`src/rtl/vector_vrf_port_sequencer_if.sv`:
```
// Request/grant bundle between the vector issue logic and the VRF port
// sequencer, together with the slice VRF control fields the sequencer drives.
interface vector_vrf_port_sequencer_if #(
    parameter int NUM_UNITS = 5,
    parameter int ADDR_W    = 5,
    parameter int SRC_W     = 3
);
    logic [NUM_UNITS-1:0]        rd_valid;
    logic [NUM_UNITS-1:0]        rd_two;
    logic [NUM_UNITS*ADDR_W-1:0] rd_addr_a;
    logic [NUM_UNITS*ADDR_W-1:0] rd_addr_b;
    logic [NUM_UNITS-1:0]        rd_ready;
    logic [NUM_UNITS-1:0]        wb_valid;
    logic [NUM_UNITS*ADDR_W-1:0] wb_addr;
    logic [NUM_UNITS-1:0]        wb_ready;
    logic                        vrf_en;
    logic                        vrf_we;
    logic [ADDR_W-1:0]           vrf_addr;
    logic [SRC_W-1:0]            vrf_src_unit;
    logic [NUM_UNITS*2-1:0]      reg_in_en;

    // Issue side: raises requests, observes grants and slice controls.
    modport master (
        output rd_valid, rd_two, rd_addr_a, rd_addr_b, wb_valid, wb_addr,
        input  rd_ready, wb_ready, vrf_en, vrf_we, vrf_addr, vrf_src_unit, reg_in_en
    );

    // Sequencer side.
    modport slave (
        input  rd_valid, rd_two, rd_addr_a, rd_addr_b, wb_valid, wb_addr,
        output rd_ready, wb_ready, vrf_en, vrf_we, vrf_addr, vrf_src_unit, reg_in_en
    );
endinterface

```
`src/rtl/vector_vrf_port_sequencer.sv`:
```
// Single-port VRF scheduler for one vector slice. Each cycle grants one
// access: a write-back (fixed priority, lowest unit first) or an operand read
// (round-robin). Two-operand reads occupy two consecutive cycles atomically.
// The unit input-register enable is pulsed one cycle after each read.
module vector_vrf_port_sequencer #(
    parameter int VRF_SIZE  = 32,
    parameter int NUM_UNITS = 5,
    parameter int ADDR_W    = $clog2(VRF_SIZE),
    parameter int SRC_W     = 3
) (
    input  logic                              clk,
    input  logic                              reset,
    vector_vrf_port_sequencer_if.slave        bus
);
    typedef enum logic {IDLE, SECOND_OP} state_e;

    state_e                 state_q, state_d;
    logic [SRC_W-1:0]       rr_ptr_q, rr_ptr_d;
    logic [SRC_W-1:0]       pend_unit_q, pend_unit_d;
    logic [ADDR_W-1:0]      pend_addr_q, pend_addr_d;
    logic [ADDR_W-1:0]      last_addr_q, last_addr_d;
    logic [SRC_W-1:0]       last_src_q, last_src_d;
    logic [NUM_UNITS*2-1:0] reg_in_en_q, reg_in_en_d;

    logic [ADDR_W-1:0]      rd_a [NUM_UNITS];
    logic [ADDR_W-1:0]      rd_b [NUM_UNITS];
    logic [ADDR_W-1:0]      wb_a [NUM_UNITS];
    logic                   wb_any;
    logic [SRC_W-1:0]       wb_sel;
    logic                   rd_any;
    logic [SRC_W-1:0]       rd_sel;
    logic                   rd_is_two;
    logic [SRC_W-1:0]       rr_idx;

    // Arbitration: lowest-index write-back, round-robin read after rr_ptr.
    always_comb begin
        wb_any = 1'b0;
        wb_sel = '0;
        rd_any = 1'b0;
        rd_sel = '0;
        rr_idx = '0;
        for (int u = 0; u < NUM_UNITS; u++) begin
            rd_a[u] = bus.rd_addr_a[u*ADDR_W +: ADDR_W];
            rd_b[u] = bus.rd_addr_b[u*ADDR_W +: ADDR_W];
            wb_a[u] = bus.wb_addr[u*ADDR_W +: ADDR_W];
        end
        for (int u = NUM_UNITS - 1; u >= 0; u--) begin
            if (bus.wb_valid[u]) begin
                wb_any = 1'b1;
                wb_sel = SRC_W'(u);
            end
        end
        for (int k = 1; k <= NUM_UNITS; k++) begin
            rr_idx = SRC_W'((int'(rr_ptr_q) + k) % NUM_UNITS);
            if (!rd_any && bus.rd_valid[rr_idx]) begin
                rd_any = 1'b1;
                rd_sel = rr_idx;
            end
        end
        // Only VALU (0) and PERMUTE (last) have a second operand.
        rd_is_two = bus.rd_two[rd_sel] &&
                    ((rd_sel == '0) || (rd_sel == SRC_W'(NUM_UNITS - 1)));
    end

    // State register; reset abandons any half-finished two-operand read.
    always_ff @(posedge clk) begin
        if (!reset) begin
            state_q     <= IDLE;
            rr_ptr_q    <= SRC_W'(NUM_UNITS - 1);
            pend_unit_q <= '0;
            pend_addr_q <= '0;
            last_addr_q <= '0;
            last_src_q  <= '0;
            reg_in_en_q <= '0;
        end else begin
            state_q     <= state_d;
            rr_ptr_q    <= rr_ptr_d;
            pend_unit_q <= pend_unit_d;
            pend_addr_q <= pend_addr_d;
            last_addr_q <= last_addr_d;
            last_src_q  <= last_src_d;
            reg_in_en_q <= reg_in_en_d;
        end
    end

    // Next state: pointer update, B-operand capture and the one-hot latch pulse.
    always_comb begin
        state_d     = state_q;
        rr_ptr_d    = rr_ptr_q;
        pend_unit_d = pend_unit_q;
        pend_addr_d = pend_addr_q;
        last_addr_d = last_addr_q;
        last_src_d  = last_src_q;
        reg_in_en_d = '0;
        case (state_q)
            IDLE: begin
                if (wb_any) begin
                    last_addr_d = wb_a[wb_sel];
                    last_src_d  = wb_sel;
                end else if (rd_any) begin
                    rr_ptr_d                     = rd_sel;
                    last_addr_d                  = rd_a[rd_sel];
                    last_src_d                   = rd_sel;
                    reg_in_en_d[{rd_sel, 1'b0}]  = 1'b1;
                    if (rd_is_two) begin
                        state_d     = SECOND_OP;
                        pend_unit_d = rd_sel;
                        pend_addr_d = rd_b[rd_sel];
                    end
                end
            end
            SECOND_OP: begin
                state_d                          = IDLE;
                last_addr_d                      = pend_addr_q;
                last_src_d                       = pend_unit_q;
                reg_in_en_d[{pend_unit_q, 1'b1}] = 1'b1;
            end
            default: state_d = IDLE;
        endcase
    end

    // Outputs: VRF controls and ready strobes; all forced low while in reset.
    always_comb begin
        bus.vrf_en       = 1'b0;
        bus.vrf_we       = 1'b0;
        bus.vrf_addr     = last_addr_q;
        bus.vrf_src_unit = last_src_q;
        bus.rd_ready     = '0;
        bus.wb_ready     = '0;
        if (!reset) begin
            bus.vrf_addr     = '0;
            bus.vrf_src_unit = '0;
        end else begin
            case (state_q)
                IDLE: begin
                    if (wb_any) begin
                        bus.vrf_en           = 1'b1;
                        bus.vrf_we           = 1'b1;
                        bus.vrf_addr         = wb_a[wb_sel];
                        bus.vrf_src_unit     = wb_sel;
                        bus.wb_ready[wb_sel] = 1'b1;
                    end else if (rd_any) begin
                        bus.vrf_en       = 1'b1;
                        bus.vrf_addr     = rd_a[rd_sel];
                        bus.vrf_src_unit = rd_sel;
                        if (!rd_is_two) begin
                            bus.rd_ready[rd_sel] = 1'b1;
                        end
                    end
                end
                SECOND_OP: begin
                    bus.vrf_en                = 1'b1;
                    bus.vrf_addr              = pend_addr_q;
                    bus.vrf_src_unit          = pend_unit_q;
                    bus.rd_ready[pend_unit_q] = 1'b1;
                end
                default: ;
            endcase
        end
    end

    assign bus.reg_in_en = reg_in_en_q;
endmodule

```
`src/flat_wrapper.sv`:
```
// flat-port wrapper written by rule: the top's interface ports become plain ports
module vector_vrf_port_sequencer_flat 
#(
    parameter int VRF_SIZE  = 32,
    parameter int NUM_UNITS = 5,
    parameter int ADDR_W    = $clog2(VRF_SIZE),
    parameter int SRC_W     = 3
)
  (clk, reset, bus_rd_valid, bus_rd_two, bus_rd_addr_a, bus_rd_addr_b, bus_wb_valid, bus_wb_addr, bus_rd_ready, bus_wb_ready, bus_vrf_en, bus_vrf_we, bus_vrf_addr, bus_vrf_src_unit, bus_reg_in_en);
  vector_vrf_port_sequencer_if #(.NUM_UNITS(NUM_UNITS), .ADDR_W(ADDR_W), .SRC_W(SRC_W)) bus_i ();
  input  logic clk;
  input  logic reset;
  input wire logic [$bits(bus_i.rd_valid)-1:0] bus_rd_valid;
  input wire logic [$bits(bus_i.rd_two)-1:0] bus_rd_two;
  input wire logic [$bits(bus_i.rd_addr_a)-1:0] bus_rd_addr_a;
  input wire logic [$bits(bus_i.rd_addr_b)-1:0] bus_rd_addr_b;
  input wire logic [$bits(bus_i.wb_valid)-1:0] bus_wb_valid;
  input wire logic [$bits(bus_i.wb_addr)-1:0] bus_wb_addr;
  output wire logic [$bits(bus_i.rd_ready)-1:0] bus_rd_ready;
  output wire logic [$bits(bus_i.wb_ready)-1:0] bus_wb_ready;
  output wire logic [$bits(bus_i.vrf_en)-1:0] bus_vrf_en;
  output wire logic [$bits(bus_i.vrf_we)-1:0] bus_vrf_we;
  output wire logic [$bits(bus_i.vrf_addr)-1:0] bus_vrf_addr;
  output wire logic [$bits(bus_i.vrf_src_unit)-1:0] bus_vrf_src_unit;
  output wire logic [$bits(bus_i.reg_in_en)-1:0] bus_reg_in_en;
  assign bus_i.rd_valid = bus_rd_valid;
  assign bus_i.rd_two = bus_rd_two;
  assign bus_i.rd_addr_a = bus_rd_addr_a;
  assign bus_i.rd_addr_b = bus_rd_addr_b;
  assign bus_i.wb_valid = bus_wb_valid;
  assign bus_i.wb_addr = bus_wb_addr;
  assign bus_rd_ready = bus_i.rd_ready;
  assign bus_wb_ready = bus_i.wb_ready;
  assign bus_vrf_en = bus_i.vrf_en;
  assign bus_vrf_we = bus_i.vrf_we;
  assign bus_vrf_addr = bus_i.vrf_addr;
  assign bus_vrf_src_unit = bus_i.vrf_src_unit;
  assign bus_reg_in_en = bus_i.reg_in_en;
  vector_vrf_port_sequencer #(.VRF_SIZE(VRF_SIZE), .NUM_UNITS(NUM_UNITS), .ADDR_W(ADDR_W), .SRC_W(SRC_W)) u_core (.clk(clk), .reset(reset), .bus(bus_i));
endmodule
```
`config.mk`:
```
export PLATFORM = asap7
export DESIGN_NAME = vector_vrf_port_sequencer_flat
export DESIGN_NICKNAME = d
export VERILOG_FILES = /design/src/rtl/vector_vrf_port_sequencer_if.sv /design/src/rtl/vector_vrf_port_sequencer.sv /design/src/flat_wrapper.sv
export SDC_FILE = /design/constraint.sdc
export NUM_CORES = 1
export LEC_CHECK = 0
export BUFFER_PORTS_ARGS = -buffer_cell BUFx4_ASAP7_75t_R
export CAP_MARGIN = 15
export CORE_MARGIN = 0.75
export CORE_UTILIZATION = 45
export CORNER = WC
export DETAILED_ROUTE_END_ITERATION = 10
export PLACE_DENSITY_LB_ADDON = 0.25
export SYNTH_ARGS = -nofsm -noshare
export SYNTH_HDL_FRONTEND = slang
export SYNTH_SLANG_ARGS = --single-unit
```
`constraint.sdc`:
```
# times in ps, capacitances in fF
create_clock -name clk -period 950 [get_ports clk]
set_clock_uncertainty 10 [all_clocks]
set_input_delay 142.5 -clock clk [delete_from_list [all_inputs] [get_ports clk]]
set_output_delay 142.5 -clock clk [all_outputs]
set_load 1 [all_outputs]
```
Yosys cells after proc, flatten, opt, wreduce, memory -nomap -nowiden
Index checks and enable logic that the tools add are counted.

storage, ports and cells
  output and inout bits = 30
  word-level logic and storage cells = 138
  bits in registers = 30
  input port bits = 92

operators by class
  magnitude comparators = 17
  add/subtract/negate cells = 5
  multiplexer cells = 81
  bitwise operators = 4
  div/mod/pow operators = 5
  equality and inequality tests = 1
  reductions and logical operators = 18

operator list
  operator               count
  $mod 32x4->32 const B  5
  $mux 5                 16
  $bmux 5 s3             3
  $mux 3                 13
  $lt 3x4->1 const B     8
  $mux 1                 30
  $pmux 10 s2            1
  $pmux 5 s2             2
  $bmux 1 s3             6
  $demux 1 s3            5
  $logic_and 1x1->1      10
  $lt 4x5->1 const B     2
  $mux 10                1
  $ge 3x1->1 const B     3
  $mux 9                 1
  $add 3x2->4 const B    2
  $add 3x3->4 const B    2
  $ge 4x1->1 const B     2
  $ge 4x4->1 const B     2
  $not 3->4              2
  $pmux 3 s2             1
  $add 3x1->4 const B    1
  $logic_not 1->1        4
  $pmux 1 s2             2
  other kinds (6)        7

Depth between registers and ports, before layout
Gate-level depths: netlist of run 1.

  word-level depth = 26
  mapped depth = 15
  mapped depth without buffers = 10

Worst setup path before layout of run 1
OpenSTA, ideal clock, no wires.

  path type = reg-to-output
  start = register u_core.rr_ptr_q[0]
  end = output port bus_rd_ready[0]
  buffers on the path = 1
  data arrival time = 692.0 ps
  slack = 105.5 ps
  stages on the path, launching flop included = 12
  cell sequence = DFFHQNx1 > BUFx6f > XOR2x2 > AND2x2 > OA211x2 > AOI211x1 > AND5x1 > AOI22x1 > NAND3x2 > AOI211x1 > OR3x1 > AO21x1

on the way
  longest elaborated chain between the ends = 26
  elaborated cells between the ends (all ways) = 54

RTL lines
  what                                     RTL line                          text
  start: declaration                       vector_vrf_port_sequencer.sv:18   logic [SRC_W-1:0] rr_ptr_q, rr_ptr_d;
  start signal: assignment                 vector_vrf_port_sequencer.sv:69   rr_ptr_q <= SRC_W'(NUM_UNITS - 1);
  start signal: assignment                 vector_vrf_port_sequencer.sv:77   rr_ptr_q <= rr_ptr_d;
  $add 3x1->4                              vector_vrf_port_sequencer.sv:54   rr_idx = SRC_W'((int'(rr_ptr_q) + k) % NUM_UNITS);
  $mod 32x4->32                            vector_vrf_port_sequencer.sv:54
  $bmux 1 s3                               vector_vrf_port_sequencer.sv:55   if (!rd_any && bus.rd_valid[rr_idx]) begin
  $mux 1 (implied by the code)             vector_vrf_port_sequencer.sv:55
  $mux 1                                   vector_vrf_port_sequencer.sv:55
  $logic_not 1->1                          vector_vrf_port_sequencer.sv:55
  $logic_and 1x1->1                        vector_vrf_port_sequencer.sv:55
  $mux 1                                   vector_vrf_port_sequencer.sv:55
  [... 10 more ...]                        -
  $logic_and 1x1->1 (implied by the code)  vector_vrf_port_sequencer.sv:147  bus.rd_ready[rd_sel] = 1'b1;
  $mux 1 (implied by the code)             vector_vrf_port_sequencer.sv:147
  $demux 1 s3                              vector_vrf_port_sequencer.sv:147
  $mux 5                                   vector_vrf_port_sequencer.sv:146  if (!rd_is_two) begin
  $mux 5 (*)                               vector_vrf_port_sequencer.sv:142  end else if (rd_any) begin
  $mux 5 (*)                               vector_vrf_port_sequencer.sv:136  if (wb_any) begin
  $pmux 5 s2 (*)                           vector_vrf_port_sequencer.sv:134  case (state_q)
  $mux 5 (*)                               vector_vrf_port_sequencer.sv:130  if (!reset) begin
  end: declaration                         flat_wrapper.sv:19                output wire logic [$bits(bus_i.rd_ready)-1:0] bus_rd_ready;

Mark *: on every way between the ends. The rest lies on a longest branch, timed or not. The select of a mux whose other input is x is not followed.

Final worst setup path of run 1
  start = register u_core.rr_ptr_q[0]
  end = output port bus_vrf_addr[3]

on the way
  longest elaborated chain between the ends = 25
  elaborated cells between the ends (all ways) = 46

RTL lines
  what                                       RTL line                          text
  $add 3x1->4                                vector_vrf_port_sequencer.sv:54
  $mod 32x4->32                              vector_vrf_port_sequencer.sv:54
  $bmux 1 s3                                 vector_vrf_port_sequencer.sv:55
  $mux 1 (implied by the code)               vector_vrf_port_sequencer.sv:55
  $mux 1                                     vector_vrf_port_sequencer.sv:55
  $logic_not 1->1                            vector_vrf_port_sequencer.sv:55
  $logic_and 1x1->1                          vector_vrf_port_sequencer.sv:55
  $mux 1                                     vector_vrf_port_sequencer.sv:55
  [... 8 more ...]                           -
  $mux 3                                     vector_vrf_port_sequencer.sv:55
  $not 3->4 (implied by the code)            vector_vrf_port_sequencer.sv:144  bus.vrf_addr = rd_a[rd_sel];
  $bmux 5 s3                                 vector_vrf_port_sequencer.sv:144
  $mux 5 (implied by the code) (2 in a row)  vector_vrf_port_sequencer.sv:144
  $mux 5 (*)                                 vector_vrf_port_sequencer.sv:142
  $mux 5 (*)                                 vector_vrf_port_sequencer.sv:136
  $pmux 5 s2 (*)                             vector_vrf_port_sequencer.sv:134
  $mux 5 (*)                                 vector_vrf_port_sequencer.sv:130
  end: declaration                           flat_wrapper.sv:23                output wire logic [$bits(bus_i.vrf_addr)-1:0] bus_vrf_addr;

Marks and branches as above.

==> impl_metrics.env, run 1 <==
export IMPL_status="finished, final reports clean"
export IMPL_coreArea_sq_um=96.1
export IMPL_place_hpwl_um=931
export IMPL_ys_seq_elements=30
export IMPL_utilization=0.614
export IMPL_p_switching_mw=0.0271
export IMPL_seqCellArea_sq_um=8.75
export IMPL_slew_violations=0
export IMPL_setup_ws_ps=19.7
export IMPL_reg2reg_slack_ps=133
export IMPL_h_tree_depth=2
export IMPL_period_share=0.979
export IMPL_die_h_um=11.4
export IMPL_die_area_sq_um=130
export IMPL_netlist_area_leader_share=0.198
export IMPL_crit_path_start_kind="flop"
export IMPL_maxCapViolCount=0
export IMPL_drive_gt1_frac=0.570
export IMPL_wl_m2_um=444
export IMPL_hold_viol=0
export IMPL_rr_endpoint="u_core.pend_unit_q[0]"
export IMPL_hp_start="u_core.pend_unit_q[1]"
export IMPL_synth_fa_ha_area_frac=0.00594
export IMPL_worst_slew_pin_slew_ps=181
export IMPL_ys_types=39
export IMPL_required_ps=798
export IMPL_num_vias=4210
export IMPL_yosysWarnings=1
export IMPL_vdd_ir_drop_worst_v=0.000890
export IMPL_holdPathStages=1
export IMPL_first_pass_iters=4
export IMPL_p_comb_frac=0.478
export IMPL_start_util=0.460
export IMPL_clkLatencyLatePin_ps=74
export IMPL_track_usage=0.107
export IMPL_fillers=566
export IMPL_grt_first_pass_wirelength_mm=1.85
export IMPL_hold_buffers=0
export IMPL_r2r_start="u_core.rr_ptr_q[2]"
export IMPL_p_per_area_mw_per_mm2=1490
export IMPL_clock_path_buffers=2
export IMPL_cts_sinks=30
export IMPL_routed_top_layer="M5"
export IMPL_wirelength_mm=1.19
export IMPL_p_leak_nw=823
export IMPL_overflow=0
export IMPL_worst_path_max_fanout=14
export IMPL_grt_pass1_vias=3847
export IMPL_die_w_um=11.4
export IMPL_clkPwrFrac=0.173
export IMPL_path_class="flop to output pin"
export IMPL_ff2ff_path_depth=11
export IMPL_syn_num_nets=476
export IMPL_design_power_total_mw=0.0879
export IMPL_globalplace_congestion=0.584
export IMPL_areaGrowthSynthToFinish_pct=33.6
export IMPL_ios=122
export IMPL_synth_comb_area_leader="compound AO/OA/AOI/OAI gates"
export IMPL_relSlewSlack=0.436
export IMPL_syn_avg_cell_area_sq_um=0.115
export IMPL_route_m3_wl_um=576
export IMPL_holdWs_ps=92.3
export IMPL_dp_slack_ps=15.1
export IMPL_cts_root_buf="BUFx2"
export IMPL_whs_endpoint="u_core.pend_unit_q[1]"
export IMPL_syn_inst=384
export IMPL_synthArstFlopShare=0
export IMPL_internal_power_mw=0.0599
export IMPL_critPathCaptureType="output pin"
export IMPL_synth_main_ff_cell="DFFHQNx1"
export IMPL_multiInputGateArea_sq_um=31.7
export IMPL_synth_compound_area_frac=0.353
export IMPL_final_nets=599
export IMPL_drc=0
export IMPL_synthTopCellsByArea="DFFHQNx1 (20%), AND2x2 (10%), OA21x2 (5.5%)"
export IMPL_grt_max_degree=30
export IMPL_synth_xor_area_share=0.0185
export IMPL_dp_cells=559
export IMPL_avgRoutedWirePerCell_um=2.06
export IMPL_fin_cells=579
export IMPL_switching_share=0.309
export IMPL_period_needed_ps=930
export IMPL_yosysSeqAreaShare=0.198
export IMPL_max_freq_ghz=1.07
export IMPL_synth_top_area_cell="DFFHQNx1"
export IMPL_route_m4_wl_um=128
export IMPL_hp_class="flop to flop"
export IMPL_detail_route_vias_per_cell=7.27
export IMPL_syn_area_sq_um=44.2
export IMPL_rows=36
export IMPL_cts_buffers=5
export IMPL_cts_tree="built"
export IMPL_rsz0062_at_grt="true"
export IMPL_port_buffers=121
export IMPL_pwr_share_seq=0.349
export IMPL_clk_pin_slew_worst_paths_ps=44
export IMPL_setup_violations=0
export IMPL_antenna_cells=0
export IMPL_antenna_left=0
export IMPL_yosys_area_share_simple=0.332
export IMPL_worstPathArrival_ps=778
export IMPL_drt_iter0_drc=97
## sequential cells by signal, summed over array words and instances (netlist names)
| signal | flops |
|---|---|
| u_core.pend_addr_q | 5 |
| u_core.state_q | 1 |
| u_core.bus.reg_in_en | 10 |
| u_core.pend_unit_q | 3 |
| u_core.last_src_q | 3 |
| u_core.last_addr_q | 5 |
| u_core.rr_ptr_q | 3 |
## repair_timing
action | CTS | global route
pin swaps | 3 | 2
resized for setup | 8 | 13
endpoints found under the setup margin | 9 | 10
setup buffers | 2 | 9
gates cloned | 1 | 1
## metrics by stage
stage,instance area (sq um),setup TNS (ps)
after global placement,57.0,0
after detailed placement,57.0,0
after global routing,59.0,-4.70
final,59.0,0
after floorplan,44.2,0
after CTS,58.0,0
## layout by cell type, fill, tap and decap left out, types with 13 or more instances in the layout
cell	instances
INVx1	33
OR3x1	13
AND2x2	52
OA21x2	24
OA211x2	17
DFFHQNx1	30
BUFx4	118
BUFx2	23
NOR2x1	18
AND3x1	26
AO21x1	26
AO221x1	15
## layer usage
metal,vias up,track usage
M1,1647,-
M2,2181,0.245
M3,318,0.216
M4,64,0.0259
M5,0,0.0284
M6,0,0
M7,-,0
## worst max-delay path: stages, from the launching register on
cell      delay, ps
DFFHQNx1        108
BUFx6f           48
XOR2x2           65
AND2x2           34
OA211x2          38
AOI211x1         25
BUFx3            50
OA21x2           34
OR3x1            64
OR3x2            73
OA33x2           61
AO32x1           55
BUFx4            44
## worst max-delay path by stage
stage / start / depth (start not counted) / to / slack [ps]
finish: u_core.rr_ptr_q[0] / 12 / bus_vrf_addr[3] / 20
detailed placement: bus_rd_valid[3] / 12 / bus_vrf_addr[1] / 15
global route: u_core.rr_ptr_q[0] / 12 / bus_vrf_addr[3] / -3
CTS: u_core.rr_ptr_q[0] / 13 / bus_rd_ready[0] / 1
floorplan: u_core.rr_ptr_q[0] / 11 / bus_rd_ready[0] / 106
global placement: bus_rd_valid[3] / 12 / bus_vrf_addr[1] / 26
## Yosys cell counts, types with 2 or more instances
library cell	number
OA33x2	4
NAND2x1	7
AO211x2	4
AOI21x1	5
AOI211x1	7
AND2x2	52
OR4x1	3
MAJx2	2
BUFx2	25
INVx1	34
AND3x1	27
NOR3x1	3
AOI22x1	2
AND4x1	13
OA31x2	6
BUFx6f	3
OR2x2	12
OR3x1	14
AO32x1	6
AND5x1	5
AO22x1	2
XNOR2x2	3
AO21x1	27
AO221x1	16
OA21x2	24
OAI21x1	3
OA211x2	17
DFFHQNx1	30
NOR2x1	18
## layout make-up
type                    instances  area share
multi-input cells             290       0.538
repair buffers                144       0.242
flip-flops and latches         30       0.148
well taps                      72      0.0356
inverters                      36      0.0277
clock buffers                   7     0.00865
## power by group through the flow
stage	clock network, mW	registers (mW)	logic (mW)
2_1_floorplan	0	0.0318	0.0276
3_3_place_gp	0	0.0319	0.0399
3_5_place_dp	0	0.0319	0.0401
4_1_cts	0.0151	0.0307	0.0408
5_1_grt	0.0161	0.0307	0.0437
6_report	0.0152	0.0307	0.0420
## cell families (layout without fill, tap and decap cells)
group / Yosys count / in the layout
adders and majority gates: 2 / 2
buffers and inverters: 66 / 187
xor gates and xnor gates: 5 / 5
and+or+nand+nor: 156 / 158
AOI/OAI and AO/OA: 125 / 125
DFF: 30 / 30
Note: power is estimated with default switching activity, not from simulation.
==> inputs of run 2 (changes only) <==
- clock period: 950 -> 1010 ps (I/O delays scaled with it)
==> impl_metrics.env, run 2 (synthesis results as in run 1) <==
export IMPL_grt_pass1_vias=3936
export IMPL_p_switching_mw=0.0260
export IMPL_period_needed_ps=985
export IMPL_coreArea_sq_um=96.1
export IMPL_areaGrowthSynthToFinish_pct=32.9
export IMPL_final_common_cell="BUFx4"
export IMPL_setup_tns_ps=0
export IMPL_seqCellArea_sq_um=8.78
export IMPL_r2r_start="u_core.rr_ptr_q[2]"
export IMPL_start_util=0.460
export IMPL_rsz0062_at_grt="false"
export IMPL_status="finished, final reports clean"
export IMPL_final_cell_mix="BUFx4 (121), AND2x2 (52), INVx1 (33)"
export IMPL_clkLatencyLatePin_ps=76
export IMPL_pwr_share_seq=0.334
export IMPL_drc=0
export IMPL_antenna_left=0
export IMPL_slew_violations=0
export IMPL_cts_buffers=5
export IMPL_hold_viol=0
export IMPL_largest_register_ffs=10
export IMPL_num_vias=4237
export IMPL_internal_power_mw=0.0597
export IMPL_relSlewSlack=0.433
export IMPL_clkPwrFrac=0.219
export IMPL_hold_buffers=0
export IMPL_ff2ff_path_depth=12
export IMPL_cts_tree="built"
export IMPL_globalplace_congestion=0.592
export IMPL_die_h_um=11.4
export IMPL_wirelength_mm=1.17
export IMPL_stdcell_area_sq_um=58.7
export IMPL_vdd_ir_drop_worst_v=0.000660
export IMPL_grt_first_pass_wirelength_mm=1.85
export IMPL_ios=122
export IMPL_fillers=554
export IMPL_worstPathArrival_ps=823
export IMPL_route_m3_wl_um=562
export IMPL_clock_path_buffers=2
export IMPL_holdWs_ps=88.7
export IMPL_period_share=0.975
export IMPL_multiInputGateArea_sq_um=31.7
export IMPL_antenna_cells=0
export IMPL_dpl_cell_area_sq_um=56.7
export IMPL_overflow=0
export IMPL_die_area_sq_um=130
export IMPL_crit_path_start_kind="flop"
export IMPL_rows=36
export IMPL_cts_sinks=30
export IMPL_p_per_area_mw_per_mm2=1470
export IMPL_port_buffers=121
export IMPL_p_comb_frac=0.448
export IMPL_cts_root_buf="BUFx2"
export IMPL_hp_start="u_core.pend_unit_q[1]"
export IMPL_detail_route_vias_per_cell=7.37
export IMPL_worst_slew_pin_slew_ps=182
export IMPL_holdPathStages=1
export IMPL_worst_path_max_fanout=14
export IMPL_whs_endpoint="u_core.pend_unit_q[1]"
export IMPL_h_tree_depth=2
export IMPL_p_leak_nw=813
export IMPL_avgRoutedWirePerCell_um=2.04
export IMPL_critPathCaptureType="output pin"
export IMPL_first_pass_iters=4
export IMPL_track_usage=0.106
export IMPL_clk_pin_slew_worst_paths_ps=46
export IMPL_reg2reg_slack_ps=160
export IMPL_required_ps=849
export IMPL_switching_share=0.300
export IMPL_maxCapViolCount=0
export IMPL_path_class="flop to output pin"
export IMPL_place_hpwl_um=914
export IMPL_setup_violations=0
export IMPL_grt_max_degree=30
export IMPL_final_nets=594
export IMPL_route_m4_wl_um=137
export IMPL_hp_class="flop to flop"
export IMPL_wl_m2_um=422
export IMPL_max_freq_ghz=1.02
export IMPL_drive_gt1_frac=0.567
export IMPL_drt_iter0_drc=134
export IMPL_die_w_um=11.4
export IMPL_rr_endpoint="u_core.pend_addr_q[4]"
run 2: metrics by stage:
step | instances | total power, mW | utilization | setup slack (ps)
6_report | 575 | 0.0865 | 0.611 | 25.2
5_1_grt | 575 | 0.0889 | 0.611 | 2.55
4_1_cts | 567 | 0.0857 | 0.604 | 10.9
3_5_place_dp | 554 | 0.0675 | 0.590 | 27.8
3_3_place_gp | 554 | 0.0673 | 0.590 | 43.0
2_1_floorplan | 384 | 0.0559 | - | 152
run 2: per-layer routing:
layer / GRT usage / up-vias / part of all wire
M6: 0 / 0 / 0
M2: 0.243 / 2205 / 0.36
M4: 0.0241 / 67 / 0.12
M1: - / 1637 / -
M5: 0.0337 / 0 / 0.043
M3: 0.212 / 328 / 0.48
M7: 0 / - / 0
run 2: final cells by class:
type | count | share of cell area
Inverter | 36 | 0.0281
Sequential cell | 30 | 0.149
Tap cell | 72 | 0.0358
Clock buffer | 8 | 0.0129
Timing Repair Buffer | 140 | 0.234
Multi-Input combinational cell | 289 | 0.540
run 2: worst max-delay path by stage:
stage,startpoint,to,slack (ps)
after global placement,u_core.rr_ptr_q[2],bus_vrf_addr[1],43
after CTS,u_core.rr_ptr_q[2],bus_vrf_addr[0],11
final,u_core.rr_ptr_q[2],bus_vrf_addr[4],25
after global routing,u_core.rr_ptr_q[0],bus_vrf_addr[4],3
after floorplan,bus_rd_valid[3],bus_rd_ready[0],152
after detailed placement,u_core.rr_ptr_q[2],bus_vrf_addr[0],28
run 2: timing repair:
action	in CTS	in global routing
gates cloned	1	0
setup buffers	4	8
resized for setup	6	2
pin swaps	2	2
setup endpoints to repair	9	8
run 2: power by group through the flow:
stage          registers (mW)  clock network, mW  logic (mW)
3_5_place_dp           0.0301                  0      0.0374
2_1_floorplan          0.0299                  0      0.0260
3_3_place_gp           0.0301                  0      0.0372
4_1_cts                0.0289             0.0189      0.0380
5_1_grt                0.0289             0.0197      0.0403
6_report               0.0289             0.0189      0.0387
run 2: worst max-delay path, cell delays in order, from the launching register on:
cell and delay (ps):
DFFHQNx2 128, BUFx2 47, XOR2x2 50, AND2x2 34, OA211x2 49, AOI211x1 44
AND5x1 76, AO221x1 72, NOR2x2 61, AO21x1 53, OA211x2 52, OA21x2 40
BUFx4 40
